**src/rtl/uart8_tx_arbiter.sv**
```systemverilog
// uart8_tx_arbiter: round-robin sharing of one Uart8 transmit side among NUM_REQ byte streams.
// Define UART_ARB_PACKET_LOCK_EN to hold the grant until a reqLast byte has been sent.
module uart8_tx_arbiter #(
  parameter int NUM_REQ       = 4,
  parameter int ID_WIDTH      = 2,
  parameter int START_TIMEOUT = 65535
) (
  input  logic                 clk,
  input  logic                 reset,
  input  logic [NUM_REQ-1:0]   reqValid,
  input  logic [8*NUM_REQ-1:0] reqData,
  input  logic [NUM_REQ-1:0]   reqLast,
  output logic [NUM_REQ-1:0]   reqReady,
  output logic [ID_WIDTH-1:0]  grantId,
  output logic                 uartTxEn,
  output logic                 uartTxStart,
  output logic [7:0]           uartTxData,
  input  logic                 uartTxBusy,
  output logic                 byteSent,
  output logic                 timeoutErr,
  output logic                 active
);

  typedef enum logic [1:0] {
    IDLE,
    LOAD,
    START,
    SEND
  } state_t;

  state_t              r_state;
  state_t              w_next;
  logic [ID_WIDTH-1:0] r_grantId;
  logic [ID_WIDTH-1:0] w_pick;
  logic                w_found;
  logic [7:0]          r_txData;
  logic                r_lastQ;
  logic                r_txEn;
  logic [15:0]         r_cnt;
  logic                w_pktOpen;
  logic                w_accept;
  logic                w_done;
  logic                w_timeout;

  function automatic logic [ID_WIDTH-1:0] wrap(input int v);
    return ID_WIDTH'(v % NUM_REQ);
  endfunction

  // Walk downward so the nearest valid index after grantId wins.
  always_comb begin
    w_found = 1'b0;
    w_pick  = r_grantId;
    for (int k = NUM_REQ; k >= 1; k--) begin
      if (reqValid[wrap(int'(r_grantId) + k)]) begin
        w_found = 1'b1;
        w_pick  = wrap(int'(r_grantId) + k);
      end
    end
  end

  assign w_accept = (r_state == LOAD) && reqValid[r_grantId];

  always_comb begin
    w_next    = r_state;
    reqReady  = '0;
    w_done    = 1'b0;
    w_timeout = 1'b0;
    unique case (r_state)
      IDLE: begin
        if (w_found) w_next = LOAD;
      end
      LOAD: begin
        reqReady[r_grantId] = 1'b1;
        if (reqValid[r_grantId]) w_next = START;
        else if (!w_pktOpen) w_next = IDLE;
      end
      START: begin
        if (uartTxBusy) begin
          w_next = SEND;
        end else if (r_cnt == 16'(START_TIMEOUT - 1)) begin
          w_timeout = 1'b1;
          w_next    = IDLE;
        end
      end
      SEND: begin
        if (!uartTxBusy) begin
          w_done = 1'b1;
          w_next = (w_pktOpen && !r_lastQ) ? LOAD : IDLE;
        end
      end
      default: w_next = IDLE;
    endcase
  end

  always_ff @(posedge clk) begin
    if (reset) begin
      r_state   <= IDLE;
      r_grantId <= ID_WIDTH'(NUM_REQ - 1);
      r_txData  <= 8'h00;
      r_lastQ   <= 1'b0;
      r_cnt     <= '0;
      r_txEn    <= 1'b0;
    end else begin
      r_state <= w_next;
      r_txEn  <= 1'b1;
      if (r_state == IDLE && w_found) r_grantId <= w_pick;
      if (w_accept) begin
        r_txData <= reqData[{r_grantId, 3'b000} +: 8];
        r_lastQ  <= reqLast[r_grantId];
        r_cnt    <= '0;
      end else if (r_state == START) begin
        r_cnt <= r_cnt + 16'd1;
      end
    end
  end

`ifdef UART_ARB_PACKET_LOCK_EN
  logic r_pktOpen;

  always_ff @(posedge clk) begin
    if (reset) r_pktOpen <= 1'b0;
    else if (r_state == IDLE && w_found) r_pktOpen <= 1'b1;
    else if (w_timeout || (w_done && r_lastQ)) r_pktOpen <= 1'b0;
  end

  assign w_pktOpen = r_pktOpen;
`else
  assign w_pktOpen = 1'b0;
`endif

  assign grantId     = r_grantId;
  assign uartTxEn    = r_txEn;
  assign uartTxStart = (r_state == START);
  assign uartTxData  = r_txData;
  assign byteSent    = w_done;
  assign timeoutErr  = w_timeout;
  assign active      = (r_state != IDLE);

endmodule

```
**config.mk**
```make
export PLATFORM = asap7
export DESIGN_NAME = uart8_tx_arbiter
export DESIGN_NICKNAME = d
export VERILOG_FILES = /design/src/rtl/uart8_tx_arbiter.sv
export SDC_FILE = /design/constraint.sdc
export NUM_CORES = 1
export LEC_CHECK = 0
export BUFFER_PORTS_ARGS = -buffer_cell BUFx2_ASAP7_75t_R
export CAP_MARGIN = 20
export CORE_ASPECT_RATIO = 1.2
export CORE_UTILIZATION = 45
export CORNER = TC
export DETAILED_ROUTE_END_ITERATION = 12
export HOLD_SLACK_MARGIN = 5.0
export PLACE_DENSITY = 0.76
export REMOVE_ABC_BUFFERS = 1
export SLEW_MARGIN = 10
export SYNTH_ARGS = -nofsm -noshare
export SYNTH_HDL_FRONTEND = slang
export SYNTH_SLANG_ARGS = --single-unit
export TNS_END_PERCENT = 1
```
**constraint.sdc**
```tcl
# times in ps, capacitances in fF
create_clock -name clk -period 360 [get_ports clk]
set_input_delay 18 -clock clk [delete_from_list [all_inputs] [get_ports clk]]
set_output_delay 18 -clock clk [all_outputs]
set_load 1 [all_outputs]
```
==> impl_metrics.yaml, run 1 <==
layout:
  final_common_cell: "BUFx2"
  final_cell_mix: "BUFx2 (66), AO21x1 (31), DFFHQNx1 (29)"
  area_growth_pct: 24.4
  drive_gt1_frac: 0.476
  n_antenna_cell: 0
  final_area_sq_um: 32.5
  nets: 330
yosys:
  ys_seq_area_frac: 0.324
  syn_inst: 226
  yosysUniqueCellTypes: 25
  ys_ff_latch: 29
  syn_area_sq_um: 26.1
  avgSynthCellArea_sq_um: 0.116
  yosysWarningCount: 1
  async_flop_share: 0
  synth_flop_cell: "DFFHQNx1"
route:
  dr.pass1.iters: 2
  drcViolationCount: 0
  wl_m2_microns: 168
  wl_per_cell_microns: 1.38
  vias: 2110
  ant_nets: 0
  viasPerCell: 6.06
  wl_m4_microns: 66
  drtIter0Drc: 33
  wl_microns: 479
  routed-wl-m3_microns: 221
placement:
  io_buffers: 57
  place_congestion: 0.520
  hpwl_microns: 380
  dpl_cell_area_sq_um: 31.7
  pre_cts_slack_ps: 38.9
timing:
  worst_slack_ps: 32.5
  max_freq_mhz: 3050
  skew_ps: 5.14
  relSlewSlack: 0.695
  worstMarginPinSlew_ps: 97.4
  slew_violations: 0
  fin_crit_ps: 327
  grt_setup_unrepaired: "no"
  setup_tns_ps: 0
  final_hold_viol_count: 0
  setup_viol: 0
  period_share: 0.910
floorplanning:
  ios: 62
  core_sq_um: 56.0
  start_util: 0.467
  num_rows: 30
  die_w_microns: 8.96
  fp.dieArea_sq_um: 92.6
  die_h_microns: 10.3
setup_path:
  crit_required_ps: 342
  cp-end-kind: "output port"
  timing.critical_path.from_type: "register"
  critPathArrivalTime_ps: 309
  crit_type: "reg2out"
  cp_max_fo: 5
run:
  maxCapViolCount: 0
clock_network:
  postCtsSetupRepairBufs: 0
  cts_sinks: 29
  cts_resized: 0
  ctsLongestPathBuffers: 2
  cts_tree: "built"
  cts_made_buffers: 5
  clkTransAtPathRegs_ps: 29
  clk_latency_ps: 50
  htree_levels: 2
  cts_root_buf: "BUFx2"
power_and_ir_drop:
  ir_drop_uv: 2870
  power_density_mw_per_mm2: 12900
  p_leak_nw: 29.0
global_routing:
  grt_pass1_vias: 2032
  grt_max_degree: 22
  grt_pass1_wl_microns: 825
  overflow: 0
  grt_use_total: 0.0678
status:
  outcome: "finished, final reports clean"
hold_path:
  hold_path_class: "in2reg"
-- critical path, stage by stage (launching register included) --
cell,delay [ps]
DFFHQNx1,71
OR4x1,45
OR5x1,52
BUFx3,26
OR4x1,38
INVx1,10
BUFx2,18
-- stage by stage --
stage	hold WS, ps	utilization	std cells	total power (W)
after CTS	5.91	0.581	348	0.000423
after floorplan	15.2	-	211	0.000313
after global routing	6.43	0.581	348	0.000439
after global placement	39.4	0.566	337	0.000370
final	6.50	0.581	348	0.000421
after detailed placement	39.9	0.566	337	0.000370
-- registers in the layout (all words and copies together), names as in the netlist --
register and cells:
uartTxEn 1, r_cnt 16, grantId 2, r_state 2, uartTxData 8
-- where the power goes --
part           switching (W)  total [W]  internal (W)
Combinational       0.000104   0.000234      0.000130
Clock              0.0000326  0.0000555     0.0000230
Sequential         0.0000105   0.000131      0.000121
Total               0.000147   0.000421      0.000274
-- area by class of cell --
type | count | area (sq um)
multi-input combinational | 161 | 15.6
tap | 60 | 1.75
clock inverter | 1 | 0.0729
clock buffer | 7 | 0.554
sequential | 29 | 8.46
inverter | 21 | 0.919
timing repair buffer | 69 | 5.16
fill | 313 | 23.5
-- path summary, 6_finish.rpt --
check | start | end | slack [ps] | cells past startpoint
setup reg to reg | r_cnt[1] | r_cnt[8] | 39 | 6
hold / removal | uartTxBusy | r_state[0] | 7 | 4
hold reg to reg | r_cnt[9] | r_cnt[9] | 66 | 2
setup / recovery | r_cnt[6] | timeoutErr | 33 | 6
-- cell usage after synthesis (3+ instances only) --
library cell,n,share of area
AND2x2,23,0.077
AND3x1,17,0.057
AO21x1,31,0.10
BUFx2,11,0.031
BUFx3,4,0.013
DFFHQNx1,29,0.32
INVx1,21,0.035
NAND2x1,14,0.047
NOR2x1,4,0.013
OA211x2,9,0.040
OA21x2,10,0.039
OAI21x1,6,0.027
OR2x2,12,0.040
OR3x1,12,0.040
OR4x1,8,0.031
OR5x1,3,0.013
XOR2x2,4,0.025
-- logic make-up (layout without fill, tap and decap cells) --
group	count (synthesis)	in the layout	synth area share
AND/OR/NAND/NOR	96	96	0.335
AO/OA/AOI/OAI	60	60	0.231
buffers and inverters	36	98	0.0792
flip-flops	29	29	0.324
XOR/XNOR	5	5	0.0307
-- per-layer routing --
| metal | vias to the layer above | share of wire | GRT usage |
|---|---|---|---|
| M5 | 0 | 0.046 | 0.0285 |
| M4 | 27 | 0.14 | 0.0462 |
| M2 | 1054 | 0.35 | 0.130 |
| M6 | 0 | 0 | 0 |
| M7 | - | 0 | 0 |
| M1 | 895 | - | - |
| M3 | 134 | 0.46 | 0.130 |
-- what timing repair did --
| item | 4_1_cts | 5_1_grt |
|---|---|---|
| setup endpoints to repair | 0 | 0 |
| hold buffers | 3 | 0 |
| hold endpoints to repair | 4 | 0 |
(Power assumes the default switching activity.)
==> inputs of run 2 (changes only) <==
--- a/config.mk
+++ b/config.mk
@@ -13,9 +13,8 @@
 export DETAILED_ROUTE_END_ITERATION = 12
 export HOLD_SLACK_MARGIN = 5.0
 export PLACE_DENSITY = 0.76
-export REMOVE_ABC_BUFFERS = 1
 export SLEW_MARGIN = 10
 export SYNTH_ARGS = -nofsm -noshare
 export SYNTH_HDL_FRONTEND = slang
 export SYNTH_SLANG_ARGS = --single-unit
-export TNS_END_PERCENT = 1
+export TNS_END_PERCENT = 10
==> run 2 against run 1 <==
  * Core utilization down 0.23 points
  * First-iteration DRC count up 94%
  * Total power down 0.77%
  * Final area down 0.40%
  * Global-route usage up 0.12 points
  * Critical path depth unchanged
  * Sequential share of layout area up 0.11 points
  * Maximum frequency up 0.35%
==> impl_metrics.yaml, run 2 (same netlist as run 1, synthesis figures left out) <==
status:
  outcome: "finished, final reports clean"
layout:
  largest_register_ffs: 16
  area_growth_pct: 23.9
  multiInputGateArea_sq_um: 15.6
  final_common_cell: "BUFx2"
  layout.area.seq_sq_um: 8.46
  fillers: 346
  n_antenna_cell: 0
  nets: 329
  drive_gt1_frac: 0.474
  final_cell_mix: "BUFx2 (68), AO21x1 (31), DFFHQNx1 (29)"
  largest_register: "r_cnt"
setup_path:
  crit_type: "reg2out"
  path_cells: "OR4x1 > OR5x1 > BUFx3 > OR4x1 > INVx1 > BUFx2"
  crit_path_frequent_cell: "OR4x1"
  crit_slowest_cell: "DFFHQNx1"
  cp-end-kind: "output port"
  critPathArrivalTime_ps: 308
  cp_max_fo: 5
  crit_required_ps: 342
  timing.critical_path.from_type: "register"
  cpPeakStageDelay_ps: 72
route:
  wl_per_cell_microns: 1.43
  ant_nets: 0
  dr.pass1.iters: 2
  viasPerCell: 6.06
  vias: 2102
  wl_microns: 496
  drtIter0Drc: 64
  drcViolationCount: 0
timing:
  max_freq_mhz: 3060
  worstMarginPinSlew_ps: 96.3
  fin_crit_ps: 326
  setup_tns_ps: 0
  relSlewSlack: 0.699
  grt_setup_unrepaired: "no"
  worst_slack_ps: 33.7
  period_share: 0.906
  setup_viol: 0
  slew_violations: 0
  final_hold_viol_count: 0
  skew_ps: 3.74
global_routing:
  grt_max_degree: 19
  grt_use_total: 0.0690
  grt_pass1_vias: 2113
  overflow: 0
  grt_pass1_wl_microns: 846
floorplanning:
  die_h_microns: 10.3
  ios: 62
  fp.dieArea_sq_um: 92.6
  start_util: 0.467
  core_sq_um: 56.0
  num_rows: 30
  die_w_microns: 8.96
power_and_ir_drop:
  ir_drop_uv: 3180
  p_leak_nw: 28.8
  power_density_mw_per_mm2: 12900
placement:
  pre_cts_slack_ps: 39.9
  place_congestion: 0.522
  hpwl_microns: 384
  io_buffers: 57
hold_path:
  hold_path_class: "in2reg"
clock_network:
  cts_sinks: 29
  clk_latency_ps: 49
  cts_root_buf: "BUFx2"
  cts_resized: 0
  cts_tree: "built"
  cts_made_buffers: 5
  ctsLongestPathBuffers: 2
  postCtsSetupRepairBufs: 0
  clkTransAtPathRegs_ps: 27
  htree_levels: 2
yosys:
  syn_nets: 269
run:
  maxCapViolCount: 0
run 2: what timing repair did:
item | in CTS | in global routing
setup endpoints to repair | 0 | 0
hold buffers | 3 | 0
hold endpoints to repair | 4 | 0
run 2: final timing paths:
| path | startpoint | endpoint | slack (ps) | depth (start not counted) |
|---|---|---|---|---|
| setup / recovery | r_cnt[6] | timeoutErr | 34 | 6 |
| hold reg to reg | r_cnt[9] | r_cnt[9] | 68 | 2 |
| setup reg to reg | r_cnt[1] | r_cnt[8] | 37 | 6 |
| hold / removal | uartTxBusy | r_state[0] | 8 | 4 |
run 2: final cells by class:
class / instances / area share
inverters: 21 / 0.0284
clock buffers: 8 / 0.0180
well taps: 60 / 0.0540
multi-input cells: 161 / 0.482
repair buffers: 68 / 0.157
flip-flops and latches: 29 / 0.261
run 2: where the power goes:
part | switching (W) | leakage (nW) | internal, W
clock network | 0.0000309 | 0.546 | 0.0000222
logic | 0.000105 | 21.8 | 0.000129
registers | 0.00000995 | 6.41 | 0.000121
run 2: routing by layer:
layer	vias up	routed length [microns]	GRT usage
M5	0	22	0.0280
M3	103	228	0.130
M2	1078	185	0.137
M4	28	60	0.0453
M7	-	0	0
M6	0	0	0
M1	893	-	-
run 2: critical path: cells and delay by family (launching register included):
family	cells	cell delay, ps
buffers and inverters	3	54
DFF	1	72
and+or+nand+nor	3	134
run 2: through the flow:
step / utilization / power (W) / hold WS (ps) / instance area (sq um) / instances
detailed placement: 0.564 / 0.000369 / 39.4 / 31.6 / 336
finish: 0.578 / 0.000418 / 8.39 / 32.4 / 347
global route: 0.578 / 0.000435 / 8.62 / 32.4 / 347
global placement: 0.564 / 0.000368 / 39.6 / 31.6 / 336
CTS: 0.578 / 0.000419 / 6.77 / 32.4 / 347
floorplan: - / 0.000331 / 15.2 / 26.1 / 226
